[config.mk]
export PLATFORM = asap7
export DESIGN_NAME = multiplexador_varredura
export DESIGN_NICKNAME = d
export VERILOG_FILES = /design/src/rtl/mux_pkg.sv /design/src/rtl/arbitro_rotativo.sv /design/src/rtl/multiplexador_varredura.sv
export SDC_FILE = /design/constraint.sdc
export NUM_CORES = 1
export LEC_CHECK = 0
export BUFFER_PORTS_ARGS = -buffer_cell BUFx4_ASAP7_75t_R
export CAP_MARGIN = 10
export CORE_AREA = 3 3 14.7 14.9
export CORNER = BC
export CTS_CLUSTER_DIAMETER = 20
export DETAILED_ROUTE_END_ITERATION = 12
export DIE_AREA = 0 0 17.7 17.9
export GPL_ROUTABILITY_DRIVEN = 0
export HOLD_SLACK_MARGIN = 5.0
export PLACE_DENSITY_LB_ADDON = 0.12
export SETUP_SLACK_MARGIN = 50.0
export SLEW_MARGIN = 25
export SYNTH_ARGS = -nofsm -noshare
export SYNTH_HDL_FRONTEND = slang
export SYNTH_HIERARCHICAL = 1
export SYNTH_MINIMUM_KEEP_SIZE = 0
export SYNTH_SLANG_ARGS = --single-unit
[constraint.sdc]
# times in ps, capacitances in fF
create_clock -name clk -period 400 [get_ports clk]
set_input_delay 80 -clock clk [delete_from_list [all_inputs] [get_ports clk]]
set_output_delay 80 -clock clk [all_outputs]
set_load 0.5 [all_outputs]
[src/rtl/mux_pkg.sv]
`default_nettype none
// ============================================================================
//  Module      : mux_pkg
//  Description : Shared types and constants for the scanning word multiplexer.
//  Revision    : 1.0 - initial release
// ============================================================================
package mux_pkg;

    typedef enum logic [1:0] {
        LIVRE  = 2'd0,
        ESPERA = 2'd1,
        PAUSA  = 2'd2
    } estado_t;

    localparam logic MODO_MANUAL    = 1'b0;
    localparam logic MODO_VARREDURA = 1'b1;

endpackage : mux_pkg
`default_nettype wire

[src/rtl/arbitro_rotativo.sv]
`default_nettype none
// ============================================================================
//  Module      : arbitro_rotativo
//  Description : Combinational round-robin search for the next enabled channel
//                after ptr, wrapping from CANAIS-1 back to 0.
//  Revision    : 1.0 - initial release
// ============================================================================
module arbitro_rotativo #(
    parameter  int CANAIS = 8,
    localparam int SEL_W  = $clog2(CANAIS)
) (
    input  logic [CANAIS-1:0] mascara,
    input  logic [SEL_W-1:0]  ptr,
    output logic [SEL_W-1:0]  nxt,
    output logic              achou
);

    logic [SEL_W-1:0] idx;

    // Walk from the farthest offset to the nearest so the closest hit wins;
    // offset CANAIS lets ptr itself be chosen when it is the only one enabled.
    always_comb begin
        nxt   = '0;
        achou = 1'b0;
        idx   = '0;
        for (int k = CANAIS; k >= 1; k--) begin
            idx = SEL_W'((int'(ptr) + k) % CANAIS);
            if (mascara[idx]) begin
                nxt   = idx;
                achou = 1'b1;
            end
        end
    end

endmodule : arbitro_rotativo
`default_nettype wire

[src/rtl/multiplexador_varredura.sv]
`default_nettype none
// ============================================================================
//  Module      : multiplexador_varredura
//  Description : Registered N:1 word multiplexer with manual selection or
//                round-robin scan with dwell, valid/ready output handshake.
//  Revision    : 1.0 - initial release
// ============================================================================
module multiplexador_varredura
    import mux_pkg::*;
#(
    parameter  int LARGURA = 8,
    parameter  int CANAIS  = 8,
    parameter  int CONT_W  = 8,
    localparam int SEL_W   = $clog2(CANAIS)
) (
    input  logic                            clk,
    input  logic                            rst_n,
    input  logic [CANAIS-1:0][LARGURA-1:0]  entrada,
    input  logic [CANAIS-1:0]               habilita_canal,
    input  logic                            modo,
    input  logic [SEL_W-1:0]                seletor,
    input  logic [CONT_W-1:0]               permanencia,
    output logic [LARGURA-1:0]              saida,
    output logic [SEL_W-1:0]                canal_saida,
    output logic                            saida_valida,
    input  logic                            saida_pronta,
    output logic                            erro_sel
);

    estado_t             estado;
    logic [SEL_W-1:0]    ptr;
    logic [CONT_W-1:0]   cnt;

    logic [SEL_W-1:0]    nxt;
    logic                achou;
    logic                aceite;
    logic                sel_ok;
    logic                executa_livre;
    logic                cap;
    logic                erro;
    logic [SEL_W-1:0]    canal_cap;

    arbitro_rotativo #(
        .CANAIS (CANAIS)
    ) u_arbitro (
        .mascara (habilita_canal),
        .ptr     (ptr),
        .nxt     (nxt),
        .achou   (achou)
    );

    assign aceite = saida_valida & saida_pronta;

    // Decision a free slot would take this cycle ("act as LIVRE").
    always_comb begin
        sel_ok    = 1'b0;
        cap       = 1'b0;
        erro      = 1'b0;
        canal_cap = seletor;
        if ({1'b0, seletor} < (SEL_W + 1)'(CANAIS)) begin
            sel_ok = habilita_canal[seletor];
        end
        if (modo == MODO_MANUAL) begin
            if (sel_ok) begin
                cap = 1'b1;
            end else begin
                erro = 1'b1;
            end
        end else if (achou) begin
            cap       = 1'b1;
            canal_cap = nxt;
        end
    end

    // The final dwell cycle captures directly so exactly permanencia idle
    // cycles separate two scan words.
    always_comb begin
        executa_livre = 1'b0;
        case (estado)
            LIVRE:   executa_livre = 1'b1;
            ESPERA:  executa_livre = aceite &
                                     ((modo == MODO_MANUAL) || (permanencia == '0));
            PAUSA:   executa_livre = (modo == MODO_VARREDURA) && (cnt <= CONT_W'(1));
            default: executa_livre = 1'b1;
        endcase
    end

    always_ff @(posedge clk or negedge rst_n) begin
        if (!rst_n) begin
            estado       <= LIVRE;
            ptr          <= SEL_W'(CANAIS - 1);
            cnt          <= '0;
            saida        <= '0;
            canal_saida  <= '0;
            saida_valida <= 1'b0;
            erro_sel     <= 1'b0;
        end else begin
            erro_sel <= 1'b0;
            if (executa_livre) begin
                erro_sel <= erro;
                cnt      <= '0;
                if (cap) begin
                    saida        <= entrada[canal_cap];
                    canal_saida  <= canal_cap;
                    saida_valida <= 1'b1;
                    estado       <= ESPERA;
                    if (modo == MODO_VARREDURA) begin
                        ptr <= nxt;
                    end
                end else begin
                    saida_valida <= 1'b0;
                    estado       <= LIVRE;
                end
            end else begin
                case (estado)
                    ESPERA: begin
                        if (aceite) begin
                            saida_valida <= 1'b0;
                            cnt          <= permanencia;
                            estado       <= PAUSA;
                        end
                    end
                    PAUSA: begin
                        if (modo == MODO_MANUAL) begin
                            cnt    <= '0;
                            estado <= LIVRE;
                        end else begin
                            cnt <= cnt - CONT_W'(1);
                        end
                    end
                    default: estado <= LIVRE;
                endcase
            end
        end
    end

endmodule : multiplexador_varredura
`default_nettype wire

# Yosys cells after proc, flatten, opt, wreduce, memory -nomap -nowiden
# Index checks and enable logic that the tools add are counted.
[classes]
n_eq_ne = 4
mux = 58
bitwise_logic = 3
n_reduce_logical = 11
add_sub_neg = 9
n_lt_le_gt_ge = 11
[ops]
columns = ["op", "count"]
rows = [
  ["< comparator 3 x 4 -> 1 bit (second input constant)", 10],
  ["two-way mux 8 bit", 4],
  ["two-way mux 3 bit", 10],
  ["two-way mux 1 bit", 28],
  ["binary-select mux 1 bit (select 3 bit)", 9],
  ["binary-select mux 8 bit (select 3 bit)", 1],
  ["case mux 8 bit (2 select lines)", 1],
  ["adder 3 bit (second input constant)", 4],
  ["<= comparator 8 x 1 -> 1 bit (second input constant)", 1],
  ["zero test 8 bit", 1],
  ["AND reduction 2 bit", 4],
  ["subtractor 8 x 1 -> 8 bit (second input constant)", 1],
  ["adder 3 x 1 -> 3 bit (second input constant)", 2],
  ["adder 3 x 2 -> 3 bit (second input constant)", 2],
  ["two-way mux 2 bit", 3],
  ["!= test 3 bit (second input constant)", 2],
  ["case mux 2 bit (2 select lines)", 1],
  ["nonzero test 2 bit", 2],
  ["AND reduction 3 bit", 1],
  ["nonzero test 3 bit", 1],
  ["AND 1 bit", 2],
  ["equality test 2 x 1 -> 1 bit (second input constant)", 1],
  ["equality test 2 bit (second input constant)", 1],
  ["case mux 1 bit (2 select lines)", 1],
  ["3 further kinds", 3],
]
[totals]
elab_cells = 103
register_bits = 26

# Longest topological paths before layout
# Gate-level depths: netlist of run 1.
[depth]
ltp_word = 15
mapped_depth = 18
depth_no_buf = 14

# Cells and area by module
# The synthesis of run 1 kept the hierarchy.
[by_module_without_submodules]
columns = ["mod", "instances", "cells_per_inst", "area_each_um2", "seq_area_each_um2"]
rows = [
  ["multiplexador_varredura", 1, 263, 32.557, 9.856],
  ["arbitro_rotativo", 1, 135, 14.347, 0.000],
]

# Least setup slack after synthesis of run 1
# No wires, ideal clock.
[synth_path]
path_type = "flip-flop to flip-flop"
startpoint = "register ptr[0]"
endpoint = "register saida[0]"
setup_ps = 15.0
arrival_ps = 356.9
setup_slack_ps = 28.1
period_less_slack_ps = 371.9
t_required_ps = 385.0
path_stages_with_launch = 18
n_path_buf = 3
path_cell_list = "DFFASRHQNx1 INVx1 BUFx12f NAND2x1 XNOR2x2 OR3x1 OA21x2 AO221x1 OA31x2 AOI211x1 AND3x1 AO21x1 BUFx3 BUFx4f NAND2x1 AO33x2 AO221x1 AOI21x1"
[synth_via]
elab_chain_cells = 15
[synth_lines]
columns = ["element", "line", "source"]
rows = [
  ["from (decl)", "multiplexador_varredura.sv:31", "logic [SEL_W-1:0] ptr;"],
  ["from (signal assigned)", "multiplexador_varredura.sv:91", "ptr <= SEL_W'(CANAIS - 1);"],
  ["from (signal assigned)", "multiplexador_varredura.sv:108", "ptr <= nxt;"],
  ["adder 3 x 1 -> 3 bit", "arbitro_rotativo.sv:27", "idx = SEL_W'((int'(ptr) + k) % CANAIS);"],
  ["binary-select mux 1 bit (select 3 bit)", "arbitro_rotativo.sv:28", "if (mascara[idx]) begin"],
  ["two-way mux 1 bit (implied by the code)", "arbitro_rotativo.sv:28", ""],
  ["two-way mux 3 bit (7 in series)", "arbitro_rotativo.sv:28", ""],
  ["two-way mux 3 bit (*)", "arbitro_rotativo.sv:28", ""],
  ["via nxt[1]", "multiplexador_varredura.sv:34", "logic [SEL_W-1:0] nxt;"],
  ["two-way mux 3 bit (*)", "multiplexador_varredura.sv:69", "end else if (achou) begin"],
  ["two-way mux 3 bit (*)", "multiplexador_varredura.sv:63", "if (modo == MODO_MANUAL) begin"],
  ["binary-select mux 8 bit (select 3 bit) (*)", "multiplexador_varredura.sv:103", "saida <= entrada[canal_cap];"],
  ["two-way mux 8 bit (implied by the code) (*)", "multiplexador_varredura.sv:103", ""],
  ["to (signal assigned)", "multiplexador_varredura.sv:103", ""],
  ["to (decl)", "multiplexador_varredura.sv:23", "output logic [LARGURA-1:0] saida,"],
]
# The timed path passes the listed nets; every way through them passes the cells marked *. The select of a mux whose other input is x is not followed.
# A chain may end at the register's enable or synchronous reset.

# Worst setup path in the final report of run 1
[layout_path]
startpoint = "register ptr[0]"
endpoint = "register saida[4]"
# Same word-level chain as after synthesis.

==> metrics.txt, run 1 <==
status finished clean; top post-synthesis cells by area DFFASRHQNx1 21%, NAND2x1 10%, AOI21x1 7.7%, OA211x2 5.7%, AND2x2 5.2%; Reg2Reg Depth 17; asr flop ratio synth 1.00; clk root buf BUFx4; setup TNS 0 ps; WP data arrival 401 ps; final slew viol count 0; Fillers 749; vias in the first global route 4013; Pre-antenna DRT Iters 4; final hold violations 0; fin crit share 0.934; input/output buffers 99; Max FO, Critical Path 7; YS warnings 33; Die Span X 17.7 um; cts bufs inserted 3; # nets final 632; largest net degree at the start of global routing 27; worst reg2reg startpoint ptr[0]; num rows 43; ratio of cells with drive above 1 in the final layout 0.482; Area Overhead vs Synth 35.4%; top-count cell post-synth NAND2x1; Seq/Total Area, Yosys 0.210; TritonCTS clock tree done; syn_area_per_cell 0.118 um^2; Max transition margin 0.833; Die Footprint 317 um^2; Critical Path RT 428 ps; Initial Utilization 0.346; H-tree level count 1; Clock Path Buffers 2; Hold Crit Class in -> async; DRT iter0 DRCs 178; # DRC 0; final WL 1460 um; clk_skew 2.00 ps; DP HPWL 1220 um; Synth top area share 0.210; max_cap viols 0; FF+latch count, synth 26; DR WL/cell 2.32 um; DR vias 4292; critical path class reg -> reg; Die Y 17.9 um; antenna-violating nets left 0; synth cell count leaders 55 x NAND2x1, 48 x INVx1, 31 x AOI21x1, 28 x AND2x2, 26 x DFFASRHQNx1; worst skew pair latency 40 ps; Yosys cell types 39; Top FF cell, synth DFFASRHQNx1; Least-Margin Pin Slew 53.3 ps; RSZ-0062 raised after global routing yes; type of origin of the critical path register; clk sinks 26; core area 135 um^2; Final min period 374 ps; Worst-path clk slew 21 ps; Post-Syn Area 46.9 um^2; Top Ports 100; first-pass GRT wire length 2190 um; R2R setup slack 26 ps; via/cell ratio 6.81; Worst R2R End saida[4]; Mapped Cells 398; grt ovf 0; fmax 2.68 GHz; dominant cell type by area after synthesis DFFASRHQNx1; Total GRT Usage 0.0536; Antenna diodes 0; Crit. End Element register; final setup violation count 0
-- layer usage --
| metal | track usage | vias up | wire length [um] |
|---|---|---|---|
| M4 | 0.0191 | 68 | 156 |
| M2 | 0.104 | 2285 | 474 |
| M3 | 0.101 | 258 | 661 |
| M1 | - | 1681 | - |
| M6 | 0 | 0 | 0 |
| M5 | 0.0403 | 0 | 169 |
| M7 | 0 | - | 0 |
-- what timing repair did --
action,in CTS,in global routing
pin swaps,17,1
gates resized for setup,20,5
gates cloned,4,1
hold buffers,0,0
endpoints found under the hold margin,0,0
setup buffers,17,2
endpoints found under the setup margin,8,9
-- stage by stage --
| stage | cells | hold WS (ps) | util | setup slack [ps] | instance area, um^2 |
|---|---|---|---|---|---|
| final | 630 | 44.2 | 0.469 | 26.5 | 63.5 |
| after detailed placement | 602 | 48.3 | 0.442 | 7.38 | 59.8 |
| after global routing | 630 | 43.3 | 0.469 | 13.3 | 63.5 |
| after floorplan | 423 | 47.2 | - | 37.1 | 48.2 |
| after CTS | 627 | 45.5 | 0.465 | 29.9 | 63.0 |
| after global placement | 602 | 48.2 | 0.442 | 8.71 | 59.8 |
-- critical path: stages (launching register included) --
cell and delay [ps]:
DFFASRHQNx1 49, INVx2 18, BUFx12f 19, AND2x4 14
AOI21x1 14, AOI211x1 24, BUFx3 21, OAI21x1 8
AND4x1 23, OA31x2 20, AOI211x1 10, AND3x1 21
AOI21x1 17, BUFx3 22, NAND2x1 7, AO33x2 31
AO221x1 25, AOI21x1 9
-- registers in the layout, indices dropped and copies added, names as in the netlist --
register      cells
saida_valida      1
saida             8
ptr               3
erro_sel          1
estado            2
cnt               8
canal_saida       3
-- cells by family after synthesis --
logic type                Yosys count  synth area share
other                               1          0.000933
DFF                                26             0.210
xor gates and xnor gates            9            0.0308
and+or+nand+nor                   141             0.275
AOI/OAI and AO/OA                 151             0.384
buffers and inverters              70            0.0988
-- cell type report --
class,count,area (um^2),share of cell area
Multi-Input combinational cell,301,32.8,0.517
Tie cell,26,1.14,0.0179
Clock buffer,4,0.481,0.00758
Inverter,50,2.27,0.0358
Timing Repair Buffer,137,14.4,0.227
Sequential cell,26,9.86,0.155
Tap cell,86,2.51,0.0395
-- cells in the final DEF (no fill, tap or decap), types with 2 or more instances in the layout --
cell type and count:
AND2x4 2, AOI21x1 31, OR3x1 9, OR4x1 4, BUFx6f 11, AND2x2 27, OA21x2 23, NAND2x1 53
AO21x2 5, BUFx3 24, AO22x1 8, DFFASRHQNx1 26, OA211x2 23, XNOR2x2 9, INVx1 45, INVx2 4
BUFx12f 2, OR2x2 5, AND4x1 7, NOR2x2 2, OAI21x1 10, NOR2x1 13, AND3x1 10, AOI22x1 2
AO33x2 8, TIEHIx1 26, AOI211x1 3, AO211x2 3, BUFx4 102, NAND2x2 3, AO221x1 12, AO21x1 19
AO22x2 2, OR5x1 2
-- worst max path at each step --
stage | startpoint | to | slack [ps] | depth (start not counted)
finish | ptr[0] | saida[4] | 26 | 17
global route | ptr[0] | saida[4] | 13 | 17
CTS | ptr[0] | saida[4] | 30 | 17
detailed placement | habilita_canal[2] | saida[4] | 7 | 14
global placement | habilita_canal[2] | saida[3] | 9 | 14
floorplan | ptr[0] | saida[0] | 37 | 17
Power of run 1 is not shown: default switching activity piles up to over one toggle a cycle in this logic, so the estimate is an artifact.
==> run 2, diff against run 1 <==
CORE_AREA = 1 1 12.7 12.9   (was 3 3 14.7 14.9)
DIE_AREA = 0 0 13.7 13.9   (was 0 0 17.7 17.9)
clock period = 350 ps   (was 400 ps; I/O delays follow)
==> metrics.txt, run 2 (synthesis results as in run 1) <==
RSZ-0062 raised after global routing yes; final setup margin -19.0 ps (-45.4 ps); DR vias 4390 (+2.3%); vias in the first global route 4142 (+3.2%); clk sinks 26 (unchanged); num rows 43 (unchanged); max_cap viols 0 (unchanged); dpl ws -26.2 ps (-33.6 ps); final hold violations 0 (unchanged); hold buffer count at cts 0 (unchanged); Placed Cells 645 (+7.1%); failing checks negative setup slack; most frequent cells in the layout 102 x BUFx4, 51 x NAND2x1, 51 x BUFx3, 45 x INVx1, 31 x AOI21x1; design area 67.0 um^2 (+5.4%); critical-path cell list INVx2, BUFx6f, NAND2x2, OA211x2, AO21x2, OA21x2, AO221x1, OA31x2, AOI211x1, AND3x1, AO21x2, BUFx6f, NAND2x1, AO33x2, AO221x1, AOI21x1; # nets final 667 (+5.5%); Top Ports 100 (unchanged); WP data arrival 397 ps (-4 ps); Area Overhead vs Synth 42.7%; Hold Crit Class in -> async; clk_skew 1.61 ps (-0.386 ps); fmax 2.71 GHz (+1.2%); critical path class reg -> reg; Largest regs cnt: 8 flops, saida: 8 flops; core area 135 um^2 (unchanged); Clock Path Buffers 2 (unchanged); Max FO, Critical Path 7 (unchanged); Reg2Reg Depth 16 (-1); Worst path slowest cell DFFASRHQNx1; first-pass GRT wire length 1950 um (-11%); Antenna diodes 0 (unchanged); Critical Path RT 378 ps (-49 ps); status finished, violations left; antenna-violating nets left 0 (unchanged); ratio of cells with drive above 1 in the final layout 0.516 (+0.0348); Pre-antenna DRT Iters 2 (-2); final slew viol count 0 (unchanged); via/cell ratio 6.60 (-3.1%); Die Footprint 190 um^2 (-40%); DRT iter0 DRCs 105 (-41%); largest net degree at the start of global routing 27 (unchanged); final WL 1240 um (-15%); Max transition margin 0.836 (+0.00290); CP top delay family compound AO/OA/AOI/OAI gates; fin crit share 1.05 (+0.120); Die Span X 13.7 um (-23%); Multi-input gate area 32.9 um^2 (+0.13%); worst reg2reg startpoint ptr[0]; worst skew pair latency 40 ps (about the same); final setup violation count 8 (+8); cts bufs inserted 3 (unchanged); DR WL/cell 1.86 um (-20%); type of origin of the critical path register; Post-DP Area 63.9 um^2 (+6.9%); grt ovf 0 (unchanged); Die Y 13.9 um (-22%); commonest non-fill, non-tap cell in the layout BUFx4; Worst path depth 16 (-1); Crit. End Element register; Least-Margin Pin Slew 52.4 ps (-0.929 ps); hold slack 35.9 ps (-8.38 ps); # DRC 0 (unchanged); Final min period 369 ps (-4.56 ps); Total GRT Usage 0.0777 (+0.0241); R2R setup slack -19 ps (-45 ps); Initial Utilization 0.346 (unchanged); FF/Latch Area 9.86 um^2 (unchanged); DP HPWL 1040 um (-15%); Worst-path clk slew 21 ps (about the same); Largest stage delay, worst path 49 ps (about the same); non-filler cells, final 665 (+5.6%); Worst R2R End saida[6]; TritonCTS clock tree done; clk root buf BUFx4; input/output buffers 99 (unchanged); H-tree level count 1 (unchanged); Fillers 775 (+3.5%); crit path launch ptr[0]; CP Buf/Inv Count 3 (-1)
==> run 2: layout make-up <==
type	count	area share
tap	86	0.0375
sequential	26	0.147
timing repair buffer	172	0.266
tie	26	0.0170
clock buffer	4	0.00719
inverter	50	0.0340
multi-input combinational	301	0.491
==> run 2: per-layer routing <==
metal	track usage	share of wire	routed length (um)
M4	0.00903	0.050	62
M2	0.175	0.40	497
M5	0.0413	0.074	92
M6	0	0	0
M7	0	0	0
M3	0.154	0.47	587
==> run 2: how the worst max path moves through the flow <==
stage               endpoint  slack, ps
floorplan           saida[0]        -13
detailed placement  saida[6]        -26
global route        saida[1]        -28
global placement    saida[1]        -26
CTS                 saida[6]        -16
finish              saida[6]        -19
==> run 2: timing repair <==
action | 4_1_cts | 5_1_grt
setup endpoints to repair | 16 | 16
cloned | 2 | 1
setup buffers | 9 | 4
gates resized for setup | 19 | 3
pin swaps | 16 | 7
==> run 2: worst reg2reg max path, delay by kind of cell, from the launching register on <==
family,cells,stage delay (ps)
AO/OA/AOI/OAI,10,213
buffers and inverters,3,55
flip-flops,1,49
AND/OR/NAND/NOR,3,40
==> run 2: stage by stage <==
| stage | utilization | TNS, ps |
|---|---|---|
| 6_report | 0.494 | -137 |
| 5_1_grt | 0.494 | -214 |
| 4_1_cts | 0.489 | -119 |
| 2_1_floorplan | - | -91.5 |
| 3_5_place_dp | 0.472 | -209 |
| 3_3_place_gp | 0.472 | -203 |
Power of run 2 is left out for the same reason.
==> run 3, diff against run 2 <==
ABC_AREA = 1   (was default)
CORE_AREA = 1 1 17.9 11.4   (was 1 1 12.7 12.9)
CTS_CLUSTER_DIAMETER = 15   (was 20)
DIE_AREA = 0 0 18.9 12.4   (was 0 0 13.7 13.9)
==> metrics.txt, run 3 <==
TritonCTS clock tree done; first-pass GRT wire length 2460 um (+26%); Max FO, Critical Path 7 (unchanged); antenna-violating nets left 0 (unchanged); Critical Path RT 381 ps (+3 ps); ratio of cells with drive above 1 in the final layout 0.352 (-0.164); DP HPWL 1260 um (+21%); # DRC 0 (unchanged); final slew viol count 0 (unchanged); clk sinks 26 (unchanged); final setup margin -9.21 ps (+9.75 ps); DR vias 5191 (+18%); dominant cell type by area after synthesis AOI21x1; dpl ws -16.3 ps (+9.91 ps); Die Footprint 234 um^2 (+23%); post-synthesis compound-gate area fraction 0.432 (+0.0477); Worst-path clk slew 22 ps (about the same); syn_area_per_cell 0.109 um^2 (-7.7%); critical-path cell list INVx2, BUFx6f, INVx6, NAND2x1, NAND2x1, INVx1, NAND2x1, AO21x2, NAND2x2, INVx2, NAND2x1, OR5x2, NAND2x2, BUFx6f, NAND2x2, BUFx3, AOI21x1, OAI21x1, AOI21x1, NOR2x1, OAI21x1; num rows 38 (-12%); R2R setup slack -9 ps (+10 ps); Critical Path Most Common Cell NAND2x1; top-count cell post-synth INVx1; Top FF cell, synth DFFASRHQNx1; fmax 2.78 GHz (+2.7%); final hold violations 0 (unchanged); Die Span X 18.9 um (+38%); asr flop ratio synth 1.00 (unchanged); Reg2Reg Depth 21 (+5); input/output buffers 99 (unchanged); largest net degree at the start of global routing 27 (unchanged); Antenna diodes 0 (unchanged); type of origin of the critical path register; clk root buf BUFx4; vias in the first global route 4942 (+19%); Largest stage delay, worst path 49 ps (about the same); cts bufs inserted 3 (unchanged); WL M3 613 um (+4.4%); Post-DP Area 75.9 um^2 (+19%); Yosys cell types 32 (-18%); worst setup path end saida[6]; Clock Path Buffers 2 (unchanged); status finished, violations left; failing checks negative setup slack; simple-gate portion of the synthesized area 0.211 (-0.0646); Synth top area share 0.207 (-0.00327); Area Overhead vs Synth 34.7%; CP top delay family simple AND/OR/NAND/NOR gates; Crit. End Element register; Largest regs cnt: 8 flops, saida: 8 flops; Worst R2R End saida[6]; fin crit share 1.03 (-0.0278); final WL 1520 um (+23%); XOR/XNOR share of the synthesized area 0.0273 (-0.00342); Die Y 12.4 um (-11%); Multi-input gate area 40.0 um^2 (+22%); Least-Margin Pin Slew 77.5 ps (+25.1 ps); Seq/Total Area, Yosys 0.168 (-0.0421); worst reg2reg startpoint ptr[0]; Max transition margin 0.758 (-0.0786); Adder-Cell Fraction of Synth Area 0 (unchanged); core area 173 um^2 (+28%); Top Ports 100 (unchanged); Hold Crit Class in -> async; WP data arrival 391 ps (-7 ps); DR WL/cell 1.90 um (+1.8%); DRT M2 WL 738 um (+48%); most frequent cells in the layout 114 x INVx1, 104 x AOI21x1, 102 x BUFx4, 92 x OAI21x1, 60 x BUFx3; H-tree level count 1 (unchanged); clk_skew 2.49 ps (+0.878 ps); Worst path slowest cell DFFASRHQNx1; # nets final 815 (+22%); synth cell count leaders 119 x INVx1, 104 x AOI21x1, 92 x OAI21x1, 56 x NAND2x1, 40 x NOR2x1; CP Buf/Inv Count 7 (+4); via/cell ratio 6.46 (-2.1%); grt ovf 0 (unchanged); critical path class reg -> reg; Total GRT Usage 0.0806 (+0.00288); final setup violation count 8 (unchanged); DRT iter0 DRCs 39 (-63%); FF+latch count, synth 26 (unchanged); crit path launch ptr[0]; RSZ-0062 raised after global routing yes; worst skew pair latency 42 ps (+2 ps); Fillers 937 (+21%); Final min period 359 ps (-9.75 ps); Pre-antenna DRT Iters 3 (+1); design area 79.0 um^2 (+18%); setup TNS -62.5 ps (+74.9 ps); FF/Latch Area 9.86 um^2 (unchanged); largest family of logic cells by synthesized area compound AO/OA/AOI/OAI gates; Mapped Cells 539 (+35%); Initial Utilization 0.339 (-0.00712); Worst path depth 21 (+5); commonest non-fill, non-tap cell in the layout INVx1; YS warnings 33 (unchanged); top post-synthesis cells by area AOI21x1 21%, OAI21x1 18%, DFFASRHQNx1 17%, INVx1 8.9%, NAND2x1 8.4%; M4 wire len 131 um (+110%); Post-Syn Area 58.6 um^2 (+25%); max_cap viols 0 (unchanged)
==> run 3: changes by cell type in the layout (fill, tap and decap cells not counted), sizes merged, moves of 18 or more <==
cell	before	now
OA211	23	0
NOR2	15	42
AOI21	31	104
AND2	29	10
OA21	23	5
INV	50	129
OAI21	10	92
==> run 3: routing by layer <==
metal / track usage / part of all wire / vias up
M7: 0 / 0 / -
M6: 0 / 0 / 0
M5: 0.00944 / 0.025 / 0
M4: 0.0225 / 0.086 / 54
M3: 0.139 / 0.40 / 270
M2: 0.222 / 0.48 / 2814
M1: - / - / 2053
==> run 3: worst register-to-register path, stage by stage (launching register included) <==
cell and delay [ps]:
DFFASRHQNx1 49, INVx2 13, BUFx6f 18, INVx6 15, NAND2x1 9, NAND2x1 11
INVx1 9, NAND2x1 11, AO21x2 20, NAND2x2 8, INVx2 7, NAND2x1 6
OR5x2 41, NAND2x2 20, BUFx6f 17, NAND2x2 13, BUFx3 24, AOI21x1 11
OAI21x1 10, AOI21x1 12, NOR2x1 13, OAI21x1 10
==> run 3: worst min-delay path by stage <==
stage | startpoint | endpoint | slack, ps
final | rst_n | cnt[3] | 31
after detailed placement | ptr[2] | ptr[2] | 38
after global placement | ptr[2] | ptr[2] | 39
after floorplan | ptr[0] | ptr[0] | 37
after global routing | rst_n | cnt[3] | 32
after CTS | rst_n | cnt[3] | 35
==> run 3: logic make-up after synthesis <==
group,Yosys count
other cells,1
compound gates,219
xor+xnor,10
buf+inv,152
flops,26
simple gates,131
==> run 3: cell type report <==
class | instances | area share
tie cells | 26 | 0.0144
multi-input cells | 360 | 0.506
clock inverters | 1 | 0.000923
repair inverters | 1 | 0.00148
inverters | 127 | 0.0760
flip-flops and latches | 26 | 0.125
repair buffers | 183 | 0.244
well taps | 76 | 0.0281
clock buffers | 3 | 0.00388
==> run 3: timing repair <==
| action | CTS | global route |
|---|---|---|
| hold buffers | 0 | 0 |
| cloned | 6 | 2 |
| endpoints found under the setup margin | 16 | 16 |
| setup buffers | 4 | 7 |
| gates resized for setup | 10 | 22 |
| pin swaps | 4 | 23 |
==> run 3: metrics by stage <==
step,hold slack (ps),std cells,util
3_3_place_gp,39.1,780,0.439
5_1_grt,32.4,803,0.457
3_5_place_dp,38.5,780,0.439
2_1_floorplan,37.0,564,-
6_report,30.9,803,0.457
4_1_cts,35.1,794,0.448
Power of run 3 is left out for the same reason.
